**config.mk**
```make
export PLATFORM = ihp-sg13g2
export DESIGN_NAME = parity_arbiter
export DESIGN_NICKNAME = d
export VERILOG_FILES = /design/src/rtl/parity_arbiter.sv
export SDC_FILE = /design/constraint.sdc
export NUM_CORES = 1
export LEC_CHECK = 0
export BUFFER_PORTS_ARGS = -buffer_cell sg13g2_buf_2
export CELL_PAD_IN_SITES_DETAIL_PLACEMENT = 1
export CELL_PAD_IN_SITES_GLOBAL_PLACEMENT = 1
export CORE_MARGIN = 17
export CORE_UTILIZATION = 37
export DETAILED_ROUTE_END_ITERATION = 8
export MAX_ROUTING_LAYER = Metal4
export PLACE_DENSITY_LB_ADDON = 0.1
export REMOVE_ABC_BUFFERS = 1
export SLEW_MARGIN = 10
export SYNTH_ARGS = -nofsm -noshare
export SYNTH_HDL_FRONTEND = slang
export SYNTH_HIERARCHICAL = 1
export SYNTH_SLANG_ARGS = --single-unit
```
**constraint.sdc**
```tcl
create_clock -name clk -period 3.15 [get_ports clk]
set_input_delay 0.7875 -clock clk [delete_from_list [all_inputs] [get_ports clk]]
set_output_delay 0.7875 -clock clk [all_outputs]
set_load 0.02 [all_outputs]
```
**src/rtl/parity_arbiter.sv**
```systemverilog
// ---------------------------------------------------------------------------
// parity_arbiter
//
// Purpose:
//   Lets NREQ protected-storage clients share one combinational parity
//   generator. A round-robin arbiter picks one requester per cycle, the
//   chosen word goes through the single Parity instance, and the result is
//   returned as a registered response tagged with the requester index.
//   Parity mismatches are counted in a saturating error counter that the
//   error-reporting logic can read and clear.
//
// Modules in this file:
//   Parity          combinational parity of a WIDTH-bit word (even or odd)
//   parity_arbiter  top level: arbiter, grant mux, response register,
//                   error counter
//
// Port summary (parity_arbiter):
//   clk        in   1             clock, all state changes on posedge
//   rst        in   1             synchronous active-high reset
//   req_valid  in   NREQ          per-requester request valid
//   req_ready  out  NREQ          per-requester accept, one-hot or zero
//   req_data   in   NREQ*WIDTH    requester i at [i*WIDTH +: WIDTH]
//   req_check  in   NREQ          1 = compare parity against req_exp
//   req_exp    in   NREQ          expected parity bit per requester
//   rsp_valid  out  1             response register holds a result
//   rsp_ready  in   1             consumer takes the response
//   rsp_id     out  $clog2(NREQ)  requester that produced the response
//   rsp_parity out  1             computed parity of the granted word
//   rsp_err    out  1             checked and computed != expected
//   err_clr    in   1             synchronous clear of err_count
//   err_count  out  CNT_WIDTH     saturating count of erroring responses
// ---------------------------------------------------------------------------

// ---------------------------------------------------------------------------
// Parity
//   data_i    in   WIDTH  word to protect
//   parity_o  out  1      XOR of all bits (ODD=0) or XNOR of all bits (ODD=1)
// ---------------------------------------------------------------------------
module Parity #(
    parameter int WIDTH = 8,
    parameter int ODD   = 0
) (
    input  logic [WIDTH-1:0] data_i,
    output logic             parity_o
);

    localparam logic OddSense = (ODD != 0);

    // Odd sense is the even parity inverted.
    assign parity_o = (^data_i) ^ OddSense;

endmodule

module parity_arbiter #(
    parameter int WIDTH     = 8,
    parameter int NREQ      = 4,
    parameter int CNT_WIDTH = 8,
    parameter int ODD       = 0
) (
    input  logic                                         clk,
    input  logic                                         rst,
    input  logic [NREQ-1:0]                              req_valid,
    output logic [NREQ-1:0]                              req_ready,
    input  logic [NREQ*WIDTH-1:0]                        req_data,
    input  logic [NREQ-1:0]                              req_check,
    input  logic [NREQ-1:0]                              req_exp,
    output logic                                         rsp_valid,
    input  logic                                         rsp_ready,
    output logic [((NREQ > 1) ? $clog2(NREQ) : 1)-1:0]   rsp_id,
    output logic                                         rsp_parity,
    output logic                                         rsp_err,
    input  logic                                         err_clr,
    output logic [CNT_WIDTH-1:0]                         err_count
);

    localparam int IDW = (NREQ > 1) ? $clog2(NREQ) : 1;
    localparam logic [IDW-1:0] LastIdx = IDW'(NREQ - 1);

    // Registered state
    logic [IDW-1:0]       ptr_q,       ptr_d;
    logic                 rspValid_q,  rspValid_d;
    logic [IDW-1:0]       rspId_q,     rspId_d;
    logic                 rspParity_q, rspParity_d;
    logic                 rspErr_q,    rspErr_d;
    logic [CNT_WIDTH-1:0] errCount_q,  errCount_d;

    // Arbitration and grant-mux signals
    logic                 grantFound;
    logic [IDW-1:0]       grantIdx;
    logic [IDW-1:0]       candIdx;
    int                   candSum;
    logic                 space;
    logic                 accept;
    logic [NREQ-1:0]      reqReady;
    logic [WIDTH-1:0]     selWord;
    logic                 selCheck;
    logic                 selExp;
    logic                 selParity;
    logic                 selErr;

    // Round-robin search: walk the requesters starting at the pointer and
    // wrapping past the last index; the first one with valid set wins.
    always_comb begin
        grantFound = 1'b0;
        grantIdx   = '0;
        candIdx    = '0;
        candSum    = 0;
        for (int k = 0; k < NREQ; k++) begin
            candSum = (int'(ptr_q) + k) % NREQ;
            candIdx = IDW'(candSum);
            if (!grantFound && req_valid[candIdx]) begin
                grantFound = 1'b1;
                grantIdx   = candIdx;
            end
        end
    end

    // The response register can take a new word when it is empty or is
    // being drained on this same edge, so full-rate streaming needs no
    // bubble. Reset suppresses every grant.
    assign space  = !rspValid_q || rsp_ready;
    assign accept = !rst && grantFound && space;

    always_comb begin
        reqReady = '0;
        if (!rst && grantFound) begin
            reqReady[grantIdx] = space;
        end
    end

    assign req_ready = reqReady;

    // Grant mux: only the winner's word, check flag and expected bit are
    // routed to the shared parity generator.
    always_comb begin
        selWord  = '0;
        selCheck = 1'b0;
        selExp   = 1'b0;
        for (int i = 0; i < NREQ; i++) begin
            if (grantIdx == IDW'(i)) begin
                selWord  = req_data[i*WIDTH +: WIDTH];
                selCheck = req_check[i];
                selExp   = req_exp[i];
            end
        end
    end

    Parity #(
        .WIDTH (WIDTH),
        .ODD   (ODD)
    ) u_parity (
        .data_i   (selWord),
        .parity_o (selParity)
    );

    assign selErr = selCheck && (selParity != selExp);

    // Response register and pointer next state. A drain without a new
    // grant only clears valid; the payload fields keep their last values.
    // Under backpressure nothing is accepted, so everything holds.
    always_comb begin
        ptr_d       = ptr_q;
        rspValid_d  = rspValid_q;
        rspId_d     = rspId_q;
        rspParity_d = rspParity_q;
        rspErr_d    = rspErr_q;
        if (accept) begin
            rspValid_d  = 1'b1;
            rspId_d     = grantIdx;
            rspParity_d = selParity;
            rspErr_d    = selErr;
            ptr_d       = (grantIdx == LastIdx) ? '0 : grantIdx + IDW'(1);
        end else if (rspValid_q && rsp_ready) begin
            rspValid_d = 1'b0;
        end
    end

    // Error counter: clear wins over a coincident increment, and the count
    // sticks at all-ones instead of wrapping.
    always_comb begin
        errCount_d = errCount_q;
        if (err_clr) begin
            errCount_d = '0;
        end else if (accept && selErr && (errCount_q != {CNT_WIDTH{1'b1}})) begin
            errCount_d = errCount_q + CNT_WIDTH'(1);
        end
    end

    // State registers. Reset discards any pending response without a
    // handshake and restarts the arbitration search at requester 0.
    always_ff @(posedge clk) begin
        if (rst) begin
            ptr_q       <= '0;
            rspValid_q  <= 1'b0;
            rspId_q     <= '0;
            rspParity_q <= 1'b0;
            rspErr_q    <= 1'b0;
            errCount_q  <= '0;
        end else begin
            ptr_q       <= ptr_d;
            rspValid_q  <= rspValid_d;
            rspId_q     <= rspId_d;
            rspParity_q <= rspParity_d;
            rspErr_q    <= rspErr_d;
            errCount_q  <= errCount_d;
        end
    end

    assign rsp_valid  = rspValid_q;
    assign rsp_id     = rspId_q;
    assign rsp_parity = rspParity_q;
    assign rsp_err    = rspErr_q;
    assign err_count  = errCount_q;

endmodule

```
Word level (Yosys, flattened, before mapping)
Cells that the tools add are included.
{"block": "op_classes", "n_addsub": 5, "n_lt_le_gt_ge": 6, "n_eq_ne": 5, "n_mux": 34, "bitwise": 1, "reduce_logical": 20}
{"cell": "8-bit 2-to-1 mux", "n": 4}
{"cell": "1-bit 2-to-1 mux", "n": 19}
{"cell": "2-bit by 3-bit < comparator with 1-bit output (second input constant)", "n": 5}
{"cell": "1-bit logical AND", "n": 10}
{"cell": "2-bit 2-to-1 mux", "n": 5}
{"cell": "8-bit by 1-bit adder with 8-bit output (second input constant)", "n": 1}
{"cell": "1-bit binary-select mux with 2-bit select", "n": 4}
{"cell": "8-bit != test (second input constant)", "n": 1}
{"cell": "8-bit XOR reduction", "n": 1}
{"cell": "1-bit zero test", "n": 5}
{"cell": "2-bit by 1-bit adder with 2-bit output (second input constant)", "n": 2}
{"cell": "2-bit adder (second input constant)", "n": 2}
{"cell": "4-bit bitwise AND", "n": 1}
{"cell": "2-bit equality test (second input constant)", "n": 2}
{"cell": "4-bit 2-to-1 mux", "n": 1}
{"cell": "1-bit demux with 2-bit select", "n": 1}
{"cell": "2-bit by 1-bit equality test with 1-bit output (second input constant)", "n": 1}
{"cell": "2-bit by 1-bit >= comparator with 1-bit output (second input constant)", "n": 1}
{"cell": "2-bit zero test", "n": 1}
{"cell": "2-bit nonzero test", "n": 1}
{"cell": "2-bit OR reduction", "n": 1}
{"cell": "1-bit logical OR", "n": 1}
{"cell": "1-bit != test", "n": 1}
{"block": "totals", "ff_bits": 15, "in_bits": 48, "out_inout_bits": 17, "elab_cells": 77}

Logic depth before layout (Yosys ltp)
Gate-level depths: netlist of the first run.
{"block": "logic_depth", "ltp_word": 22, "ltp_mapped": 18, "ltp_nobuf": 15}

Modules after synthesis
Netlist of the first run, hierarchy kept.
{"mod": "parity_arbiter", "n_inst": 1, "cells_each": 136, "area_each_um2": 2140.9, "seq_area_each_um2": 734.8}
{"mod": "Parity", "n_inst": 1, "cells_each": 7, "area_each_um2": 101.6, "seq_area_each_um2": 0.0}

Least setup slack after synthesis of the first run
OpenSTA, ideal clock, no wires.
{"block": "synth_timing", "path_kind": "input to register", "from": "input req_valid[3]", "to": "register errCount_q[3], in the netlist err_count[3]", "arrival_time_ns": 2.732, "setup_slack_ns": 0.293, "cell_stages": 15, "path_buffers": 2, "cell_sequence": "or2_1 -> and4_1 -> nor2_1 -> mux4_1 -> xor2_1 -> xnor2_1 -> xnor2_1 -> inv_1 -> or4_1 -> nand3b_1 -> a22oi_1 -> buf_4 -> buf_8 -> o21ai_1 -> a21oi_1"}
{"block": "synth_between", "elab_chain_len": 22}
{"item": "from (decl)", "line_no": "62", "text": "input logic [NREQ-1:0] req_valid,"}
{"item": "1-bit binary-select mux with 2-bit select", "line_no": "111", "text": "if (!grantFound && req_valid[candIdx]) begin"}
{"item": "1-bit 2-to-1 mux (implied by the code)", "line_no": "111"}
{"item": "1-bit 2-to-1 mux", "line_no": "111"}
{"item": "1-bit zero test", "line_no": "111"}
{"item": "1-bit logical AND", "line_no": "111"}
{"item": "1-bit 2-to-1 mux", "line_no": "111"}
{"item": "1-bit zero test", "line_no": "111"}
{"item": "1-bit logical AND", "line_no": "111"}
{"item": "[... 5 more ...]"}
{"item": "8-bit 2-to-1 mux (3 in a row)", "line_no": "140", "text": "if (grantIdx == IDW'(i)) begin"}
{"item": "8-bit 2-to-1 mux *", "line_no": "140"}
{"item": "net selWord[4]", "line_no": "95", "text": "logic [WIDTH-1:0] selWord;"}
{"item": "8-bit XOR reduction *", "line_no": "50", "text": "assign parity_o = (^data_i) ^ OddSense;"}
{"item": "net selParity", "line_no": "98", "text": "logic selParity;"}
{"item": "1-bit != test *", "line_no": "156", "text": "assign selErr = selCheck && (selParity != selExp);"}
{"item": "1-bit logical AND *", "line_no": "156"}
{"item": "1-bit logical AND * (2 in a row)", "line_no": "184", "text": "end else if (accept && selErr && (errCount_q != {CNT_WIDTH{1'b1}})) begin"}
{"item": "to (signal assigned)", "line_no": "205", "text": "errCount_q <= errCount_d;"}
{"item": "to (decl)", "line_no": "85", "text": "logic [CNT_WIDTH-1:0] errCount_q, errCount_d;"}
The timed path passes the listed nets; every way through them passes the cells marked *. The select of a mux whose other input is x is not followed.
A chain may end at the register's enable or synchronous reset.

Worst setup path in the final report of the first run
{"block": "layout_timing", "from": "input req_valid[1]", "to": "register errCount_q[1], in the netlist err_count[1]"}
Same word-level chain as after synthesis.

==> results of run 1 <==
## area by class of cell
class	instances	area (um^2)	area share (%)
Multi-Input combinational cell	114	1390	46.0
Clock inverter	1	5.44	0.180
Inverter	6	32.7	1.08
Timing Repair Buffer	75	679	22.4
Clock buffer	5	72.6	2.40
Tie cell	15	109	3.60
Sequential cell	15	735	24.3
## flip-flops by register name (all words and copies together), names as in the netlist
register	cells
rsp_valid	1
rsp_id	2
rsp_err	1
err_count	8
ptr_q	2
rsp_parity	1
## logic make-up (layout without fill, tap and decap cells)
logic type	Yosys count	in the layout	synth area share, %
other	1	15	0.324
multiplexers	8	8	13.6
flip-flops	15	15	32.8
buffers and inverters	13	87	4.94
AND/OR/NAND/NOR	67	67	29.9
XOR/XNOR	8	8	5.18
AO/OA/AOI/OAI	31	31	13.3
## path summary, 6_finish.rpt
path                                     end  slack, ns
worst max-delay path            err_count[1]       0.27
worst min-delay path                 rsp_err       0.30
worst max register to register  err_count[1]       0.68
worst min register to register       rsp_err       0.30
## layer usage
metal | track usage, % | up-vias
Metal4 | 0 | 0
Metal2 | 16.4 | 556
Metal1 | - | 708
Metal3 | 10.1 | 14
Metal5 | - | -
## through the flow
step	util [%]	total power, mW	cell area, um^2	hold WS, ns	instances
2_1_floorplan	-	0.459	2270	0.312	150
3_3_place_gp	50.4	0.522	2940	0.288	225
3_5_place_dp	50.4	0.532	2940	0.304	225
4_1_cts	51.7	0.638	3020	0.315	231
5_1_grt	51.7	0.670	3020	0.329	231
6_report	51.7	0.632	3020	0.305	231
## critical path: cells and delay by family
kind | cells | cell delay (ns)
xor+xnor | 3 | 0.37
mux | 1 | 0.20
simple gates | 5 | 0.63
compound gates | 4 | 0.43
buf+inv | 4 | 0.51
## where the power goes
part | internal, mW | switching (mW)
clock network | 0.0590 | 0.0444
logic | 0.122 | 0.123
registers | 0.276 | 0.00738
total | 0.457 | 0.175
## cells in the mapped netlist (3+ instances only)
cell type	count
nor2b_1	4
and2_1	4
nand4_1	5
o21ai_1	14
nand3b_1	5
buf_1	3
or4_1	3
nor3_1	3
nand2b_1	6
a21oi_1	11
nand3_1	5
mux4_1	8
dfrbpq_1	15
xnor2_1	7
or2_1	3
a22oi_1	3
nand2_1	10
nor2_1	8
inv_1	6
or3_1	5
==> run_results.csv, run 1 <==
group,metric,value,unit
routing,wl_metal3,2.49,mm
yosys,synth_seq_area_share,32.8,%
timing,finalCritPeriodShare,91.6,%
clocking,clkTransAtPathRegs,0.04,ns
clocking,post_cts_resized,0,
critical_path,cp_max_fo,8,
timing,layout_setup_ws,0.265,ns
finish,drive_above_1_share,31.6,%
yosys,postSynthCellCount,143,
floorplan,row_count,20,
power_and_ir_drop,power_density,209,mW/mm^2
critical_path,cpMaxStageDelayCell,"or4_1",
clocking,clk_path_buf_depth,2,
routing,routed_wl,5.74,mm
routing,remaining_drc_errors,0,
global_routing,grt_max_degree,9,
clocking,htreeDepth,2,
yosys,synth_area_leaders,"dfrbpq_1 33%, mux4_1 14%, o21ai_1 5.7%",
yosys,ys.flop_type,"dfrbpq_1",
min_path,hold_path_class,"flip-flop to flip-flop",
routing,dr.pass1.iters,4,
clocking,holdBufCountCts,0,
timing,fin_tns_setup,0,ns
routing,dr_wl_metal4,86,um
finish,fill_cells,426,
critical_path,start_kind,"input port",
timing,slew_headroom,89.2,%
routing,drt_iter0_markers,44,
floorplan,io_pins,65,
floorplan,start_util,38.4,%
critical_path,ff2ff_path_depth,16,
critical_path,timing_worst_setup_path_type,"input port to flip-flop",
placement,place.gp.congestion,0.733,
clocking,cts_tree,"done",
critical_path,arrival,2.94,ns
routing,highest_layer,"Metal4",
finish,syn2layout_area_growth,34.8,%
critical_path,critPathCaptureType,"flip-flop",
critical_path,r2r-start,"ptr_q[1]",
yosys,synth_top_area_share,32.8,%
timing,slew_viol_final,0,
routing,wl_metal2,3.16,mm
yosys,syn_avg_cell_area,15.7,um^2
critical_path,critPathLaunch,"req_valid[1]",
timing,finClkSkew,0.00334,ns
yosys,ys_types,32,
clocking,numCtsBuffers,5,
routing,viasPerCell,5.53,
placement,port_buffers,64,
timing,tightest_slew,0.271,ns
global_routing,grt-ovfl-total,0,
timing,fmax,347,MHz
min_path,holdPathStages,2,
finish,final_common_cell,"buf_2",
power_and_ir_drop,ir_drop,1.95,mV
floorplan,fp.dieW,112,um
yosys,syn_area,0.00224,mm^2
routing,vias,1278,
clocking,root_buffer,"buf_4",
global_routing,grt.total_usage,8.97,%
placement,dpl.hpwl,4.96,mm
global_routing,antenna_found_initial,0,
timing,rsz0062_at_grt,"false",
floorplan,die_h,112,um
finish,layout_common_cells,"65 x buf_2, 15 x dfrbpq_1, 15 x tiehi, 14 x o21ai_1, 11 x a21oi_1",
global_routing,grt_pass1_wl,8.84,mm
finish,nNetsFinal,280,
critical_path,slowest_delay,0.22,ns
routing,avgRoutedWirePerCell,24.8,um
timing,period_needed,2.88,ns
floorplan,tapCellCount,0,
critical_path,path_cells,"buf_2 > a21o_1 > nand2_1 > a21o_1 > nand2_1 > buf_8 > mux4_1 > xor2_1 > xnor2_1 > xnor2_1 > inv_1 > or4_1 > nand3b_1 > a22oi_1 > buf_1 > or3_1 > a21oi_1",
timing,drv_fanout,0,
min_path,min_from,"rsp_err",
yosys,ys_ff_latch,15,
outcome,status,"finished clean",
power_and_ir_drop,p_leak,169,nW
flow_run,cap_viol_max_count,0,
timing,setup-violations-final,0,
clocking,clk_latency,0.18,ns
clocking,clkSinkCount,15,
clocking,postCtsSetupBuffers,0,
routing,postRouteAntennaNets,0,
floorplan,core_area,0.00584,mm^2
global_routing,grt_pass1_vias,1396,
yosys,yosysTopAreaCell,"dfrbpq_1",
critical_path,required,3.21,ns
floorplan,die_area,0.0125,mm^2
placement,pre_cts_ws,0.0582,ns
finish,antenna_cells,0,
timing,hold_viol,0,
yosys,ys_warn_count,4,
Note: power is estimated with default switching activity, not from simulation.
==> run 2, diff against run 1 <==
CAP_MARGIN = 10   (was default)
CELL_PAD_IN_SITES_GLOBAL_PLACEMENT = 2   (was 1)
CORE_UTILIZATION = 29   (was 37)
==> run 2 against run 1 <==
  * Via count is 1.3% lower
  * Sequential share of layout area about the same
  * First-iteration DRC count fell by 18%
  * Critical path depth decreased by 2
  * Clock-buffer cell count did not move
  * Sequential power is essentially flat
  * Maximum frequency is 0.65% higher
  * Routed wire length grew 4.8%
  * Non-clock buffer count unchanged
  * Combinational power about the same
  * Critical path type unchanged
==> run_results.csv, run 2 (synthesis gave the netlist of run 1 again) <==
group,metric,value,unit
critical_path,r2r_end,"err_count[3]",
critical_path,cpMaxStageDelayCell,"nand2_1",
outcome,status,"finished clean",
routing,viasPerCell,5.46,
finish,antenna_cells,0,
clocking,holdBufCountCts,0,
critical_path,ff2ff_path_depth,16,
critical_path,r2r-start,"ptr_q[1]",
timing,fin_tns_setup,0,ns
critical_path,slowest_delay,0.24,ns
global_routing,grt_max_degree,9,
clocking,htreeDepth,2,
floorplan,die_h,122,um
placement,place.gp.congestion,0.732,
finish,final_common_cell,"buf_2",
critical_path,arrival,2.92,ns
critical_path,required,3.21,ns
routing,postRouteAntennaNets,0,
floorplan,row_count,22,
timing,setup-violations-final,0,
timing,fmax,349,MHz
power_and_ir_drop,pwr-share-clk,16.3,%
finish,syn2layout_area_growth,34.6,%
floorplan,io_pins,65,
timing,slew_viol_final,0,
routing,vias,1261,
power_and_ir_drop,p_seq_share,44.7,%
power_and_ir_drop,p_int,0.456,mW
finish,largest_reg_flops,8,
routing,avgRoutedWirePerCell,26.0,um
timing,finClkSkew,0.00353,ns
clocking,clkSinkCount,15,
clocking,root_buffer,"buf_4",
critical_path,path_cells,"buf_2 > nor2b_1 > or4_1 > nand2_1 > mux4_1 > xor2_1 > xnor2_1 > xnor2_1 > inv_1 > or4_1 > nand3b_1 > a22oi_1 > buf_1 > or3_1 > a21oi_1",
placement,port_buffers,64,
timing,slew_headroom,87.7,%
global_routing,grt.total_usage,7.72,%
power_and_ir_drop,switching_share,27.9,%
clocking,clkTransAtPathRegs,0.04,ns
routing,routed_wl,6.01,mm
timing,holdWs,0.305,ns
flow_run,cap_viol_max_count,0,
timing,period_needed,2.87,ns
floorplan,die_area,0.0149,mm^2
power_and_ir_drop,power_switching,0.177,mW
clocking,clk_path_buf_depth,2,
global_routing,grt-ovfl-total,0,
floorplan,start_util,30.9,%
critical_path,path_delay_family,"simple AND/OR/NAND/NOR gates",
critical_path,cp_max_fo,8,
floorplan,tapCellCount,0,
timing,hold_viol,0,
critical_path,critPathLaunch,"req_valid[2]",
floorplan,fp.dieW,122,um
critical_path,critPathCapture,"err_count[3]",
finish,drive_above_1_share,31.6,%
power_and_ir_drop,ir_drop,3.42,mV
power_and_ir_drop,power_density,210,mW/mm^2
clocking,postCtsSetupBuffers,0,
critical_path,start_kind,"input port",
clocking,post_cts_resized,0,
global_routing,antenna_found_initial,0,
power_and_ir_drop,pwr-share-comb,39.0,%
critical_path,r2r_slack,0.67,ns
min_path,hold_path_class,"flip-flop to flip-flop",
routing,dr.pass1.iters,4,
global_routing,grt_pass1_wl,9.03,mm
timing,drv_fanout,0,
finish,fill_cells,554,
clocking,numCtsBuffers,5,
timing,tightest_slew,0.308,ns
finish,nNetsFinal,280,
finish,layout_common_cells,"64 x buf_2, 15 x dfrbpq_1, 15 x tiehi, 14 x o21ai_1, 11 x a21oi_1",
routing,remaining_drc_errors,0,
routing,drt_iter0_markers,36,
global_routing,grt_pass1_vias,1412,
power_and_ir_drop,p_leak,255,nW
critical_path,critPathCaptureType,"flip-flop",
critical_path,critical_path_buf_inv_count,3,
timing,rsz0062_at_grt,"false",
clocking,clk_latency,0.18,ns
clocking,cts_tree,"done",
critical_path,timing_worst_setup_path_type,"input port to flip-flop",
placement,dpl.hpwl,5.20,mm
timing,finalCritPeriodShare,91.0,%
critical_path,crit_cells,15,
floorplan,core_area,0.00726,mm^2
run 2: power by group through the flow:
stage                     combinational [mW]  sequential, mW  clock [mW]
after floorplan                        0.170           0.289           0
after global placement                 0.240           0.286           0
after detailed placement               0.248           0.286           0
after CTS                              0.249           0.284       0.109
after global routing                   0.271           0.284       0.119
final                                  0.247           0.283       0.103
run 2: worst min path at each step:
stage / startpoint / endpoint / slack, ns / cells past startpoint
6_report: err_count[5] / err_count[5] / 0.30 / 2
5_1_grt: rsp_id[0] / rsp_id[0] / 0.34 / 2
4_1_cts: rsp_id[1] / rsp_id[1] / 0.31 / 2
3_5_place_dp: err_count[5] / err_count[5] / 0.30 / 2
3_3_place_gp: rsp_id[1] / rsp_id[1] / 0.29 / 2
2_1_floorplan: ptr_q[0] / ptr_q[0] / 0.31 / 2
run 2: routing by layer:
layer,global-route usage [%],vias to the layer above,wire length [um]
Metal5,-,-,0
Metal4,0,0,65
Metal3,9.24,13,2730
Metal2,13.5,543,3220
Metal1,-,705,-
run 2: through the flow:
stage / worst slack, ns / cell area [um^2] / instances / utilization [%] / total power, mW
final: 0.284 / 3020 / 231 / 41.6 / 0.633
after global routing: 0.103 / 3020 / 231 / 41.6 / 0.674
after CTS: 0.250 / 3020 / 231 / 41.6 / 0.642
after detailed placement: 0.0615 / 2940 / 225 / 40.5 / 0.535
after global placement: 0.158 / 2940 / 225 / 40.5 / 0.526
after floorplan: 0.139 / 2270 / 150 / - / 0.459
run 2: layout make-up:
cell class | instances | area (um^2) | share of cell area [%]
Clock buffer | 5 | 72.6 | 2.40
Clock inverter | 1 | 5.44 | 0.180
Inverter | 6 | 32.7 | 1.08
Multi-Input combinational cell | 114 | 1390 | 46.0
Sequential cell | 15 | 735 | 24.3
Tie cell | 15 | 109 | 3.61
Timing Repair Buffer | 75 | 675 | 22.4
run 2: worst register-to-register path, delay by kind of cell, from the launching register on:
| family | cells | stage delay (ns) |
|---|---|---|
| AO/OA/AOI/OAI | 4 | 0.46 |
| XOR/XNOR | 3 | 0.37 |
| buffers and inverters | 3 | 0.45 |
| flip-flops | 1 | 0.26 |
| multiplexers | 1 | 0.25 |
| AND/OR/NAND/NOR | 5 | 0.57 |
==> run 3, diff against run 2 <==
ABC_AREA = 1   (was default)
CORE_UTILIZATION = 28   (was 29)
==> run 3 against run 2 <==
  * Worst hold slack got worse by 0.0055 ns
  * Critical path depth increased by 8
  * Clock-buffer cell count stayed put
  * Area after synthesis grew 13%
  * Sequential share of layout area is 2.2 points lower
  * Largest cell class unchanged
  * Final cell count increased by 37%
==> run_results.csv, run 3 <==
group,metric,value,unit
outcome,status,"finished clean",
routing,vias,1592,
finish,final_common_cell,"nand2_1",
finish,layout_common_cells,"71 x nand2_1, 65 x buf_2, 24 x nor2_1, 23 x inv_1, 20 x nand3_1",
placement,place.gp.congestion,0.680,
routing,dr.pass1.iters,4,
timing,layout_setup_ws,0.297,ns
clocking,htreeDepth,2,
routing,viasPerCell,5.04,
global_routing,grt.total_usage,8.05,%
finish,fill_cells,686,
timing,rsz0062_at_grt,"false",
critical_path,required,3.21,ns
clocking,clkTransAtPathRegs,0.04,ns
finish,syn2layout_area_growth,30.5,%
critical_path,start_kind,"input port",
floorplan,start_util,29.6,%
placement,dpl.hpwl,5.93,mm
clocking,clkSinkCount,15,
yosys,synth_area_leaders,"dfrbpq_1 29%, nand2_1 20%, nand3_1 7.1%",
yosys,synth_most_common_cell,"nand2_1",
global_routing,grt_util_metal3,10.4,%
global_routing,grt-ovfl-total,0,
clocking,clk_latency,0.18,ns
yosys,syn_area,0.00254,mm^2
timing,slew_viol_final,0,
finish,drive_above_1_share,25.9,%
clocking,numCtsBuffers,5,
timing,drv_fanout,0,
min_path,hold_path_class,"flip-flop to flip-flop",
routing,drt_iter0_markers,63,
routing,postRouteAntennaNets,0,
yosys,postSynthCellCount,226,
global_routing,grtUsagemetal4,0,%
critical_path,cp_common_cell,"nand2_1",
yosys,synth_seq_area_share,28.9,%
timing,fin_tns_setup,0,ns
yosys,synth_common_cells,"71 x nand2_1, 24 x inv_1, 24 x nor2_1, 20 x nand3_1, 15 x dfrbpq_1",
floorplan,die_area,0.0167,mm^2
timing,hold_viol,0,
global_routing,grt_max_degree,9,
yosys,ys_types,23,
yosys,ys_ff_latch,15,
placement,pre_cts_ws,0.0622,ns
timing,finalCritPeriodShare,90.6,%
routing,remaining_drc_errors,0,
yosys,synth_top_area_share,28.9,%
clocking,clk_path_buf_depth,2,
floorplan,die_h,129,um
critical_path,critPathCaptureType,"flip-flop",
floorplan,row_count,24,
critical_path,critical_path_buf_inv_count,4,
global_routing,antenna_found_initial,0,
critical_path,arrival,2.91,ns
yosys,ys.flop_type,"dfrbpq_1",
routing,routed_wl,6.92,mm
critical_path,slowest_delay,0.18,ns
floorplan,tapCellCount,0,
timing,finClkSkew,0.00200,ns
floorplan,core_area,0.00858,mm^2
clocking,root_buffer,"buf_4",
critical_path,timing_worst_setup_path_type,"input port to flip-flop",
critical_path,r2r_slack,0.49,ns
floorplan,fp.dieW,129,um
critical_path,cpMaxStageDelayCell,"buf_1",
finish,nNetsFinal,365,
timing,fmax,351,MHz
timing,period_needed,2.85,ns
placement,port_buffers,64,
routing,avgRoutedWirePerCell,21.9,um
yosys,ys_warn_count,4,
global_routing,grt_busiest_layer,"Metal2",
global_routing,grt_pass1_wl,10.6,mm
global_routing,grt_pass1_vias,1800,
timing,tightest_slew,0.315,ns
critical_path,path_delay_family,"simple AND/OR/NAND/NOR gates",
flow_run,cap_viol_max_count,0,
finish,antenna_cells,0,
global_routing,metal2_usage,13.0,%
finish,largest_reg_flops,8,
floorplan,io_pins,65,
yosys,yosysTopAreaCell,"dfrbpq_1",
critical_path,cp_max_fo,8,
critical_path,path_cells,"buf_2 > inv_1 > nand2_1 > nand2_1 > nor2b_1 > nor2_1 > nand2_1 > nand3_1 > nand2_2 > nor2_1 > buf_1 > a22oi_1 > nand2_1 > xor2_1 > xor2_1 > nand2_1 > nand2_1 > nor3_1 > nor2b_2 > buf_1 > nand3_1 > nand2_1 > nor2b_2",
timing,setup-violations-final,0,
timing,slew_headroom,87.4,%
yosys,syn_avg_cell_area,11.2,um^2
clocking,cts_tree,"done",
==> run 3: changes by cell type after synthesis, sizes merged, moves of 5 or more <==
| cell | change |
|---|---|
| nand3 | +15 |
| nand3b | -5 |
| nand2 | +64 |
| o21ai | -11 |
| nor2 | +18 |
| mux4 | -8 |
| a22oi | +10 |
| inv | +19 |
| or3 | -5 |
==> run 3: metrics by stage <==
stage / area, um^2 / instances / hold WS (ns) / utilization (%)
after detailed placement: 3230 / 309 / 0.294 / 37.6
after CTS: 3310 / 315 / 0.306 / 38.5
after global placement: 3230 / 309 / 0.289 / 37.6
final: 3320 / 316 / 0.299 / 38.7
after floorplan: 2580 / 236 / 0.334 / -
after global routing: 3320 / 316 / 0.330 / 38.7
==> run 3: final timing paths <==
path,startpoint,end,cells past startpoint
setup / recovery,req_valid[2],err_count[6],23
hold / removal,rsp_parity,rsp_parity,2
setup reg to reg,ptr_q[0],err_count[6],19
hold reg to reg,rsp_parity,rsp_parity,2
==> run 3: cell families after synthesis <==
group	Yosys count	share of synthesized area, %
other	1	0.286
AO/OA/AOI/OAI	29	11.5
AND/OR/NAND/NOR	140	44.5
XOR/XNOR	12	6.85
flip-flops	15	28.9
buffers and inverters	29	7.92
==> run 3: layer usage <==
metal,vias up,wire (um)
Metal4,0,26
Metal5,-,0
Metal2,675,3610
Metal3,6,3290
Metal1,911,-
==> run 3: cell type report <==
class / count / area (um^2) / area share [%]
tie cells: 15 / 109 / 3.28
clock buffers: 5 / 72.6 / 2.19
flip-flops and latches: 15 / 735 / 22.2
repair buffers: 74 / 655 / 19.7
multi-input cells: 181 / 1600 / 48.2
inverters: 25 / 142 / 4.27
clock inverters: 1 / 5.44 / 0.164
==> run 3: timing repair <==
action | in CTS | in global routing
setup buffers | 0 | 1
hold buffers | 0 | 0
gates resized for setup | 0 | 2
setup endpoints to repair | 0 | 2
==> run 3: worst reg2reg max path, stage by stage (launching register included) <==
cell and delay (ns):
dfrbpq_1 0.27, buf_1 0.20, xnor2_1 0.16, nor2_1 0.10
o21ai_1 0.13, nand3_1 0.17, nor2_1 0.09, buf_1 0.18
a22oi_1 0.12, nand2_1 0.07, xor2_1 0.16, xor2_1 0.15
nand2_1 0.06, nand2_1 0.07, nor3_1 0.07, nor2b_2 0.12
buf_1 0.15, nand3_1 0.11, nand2_1 0.05, nor2b_2 0.10
Power of run 3 is left out: the tool's default activity adds up to more than one toggle a clock period on the data nets, which glitch-free logic cannot reach.
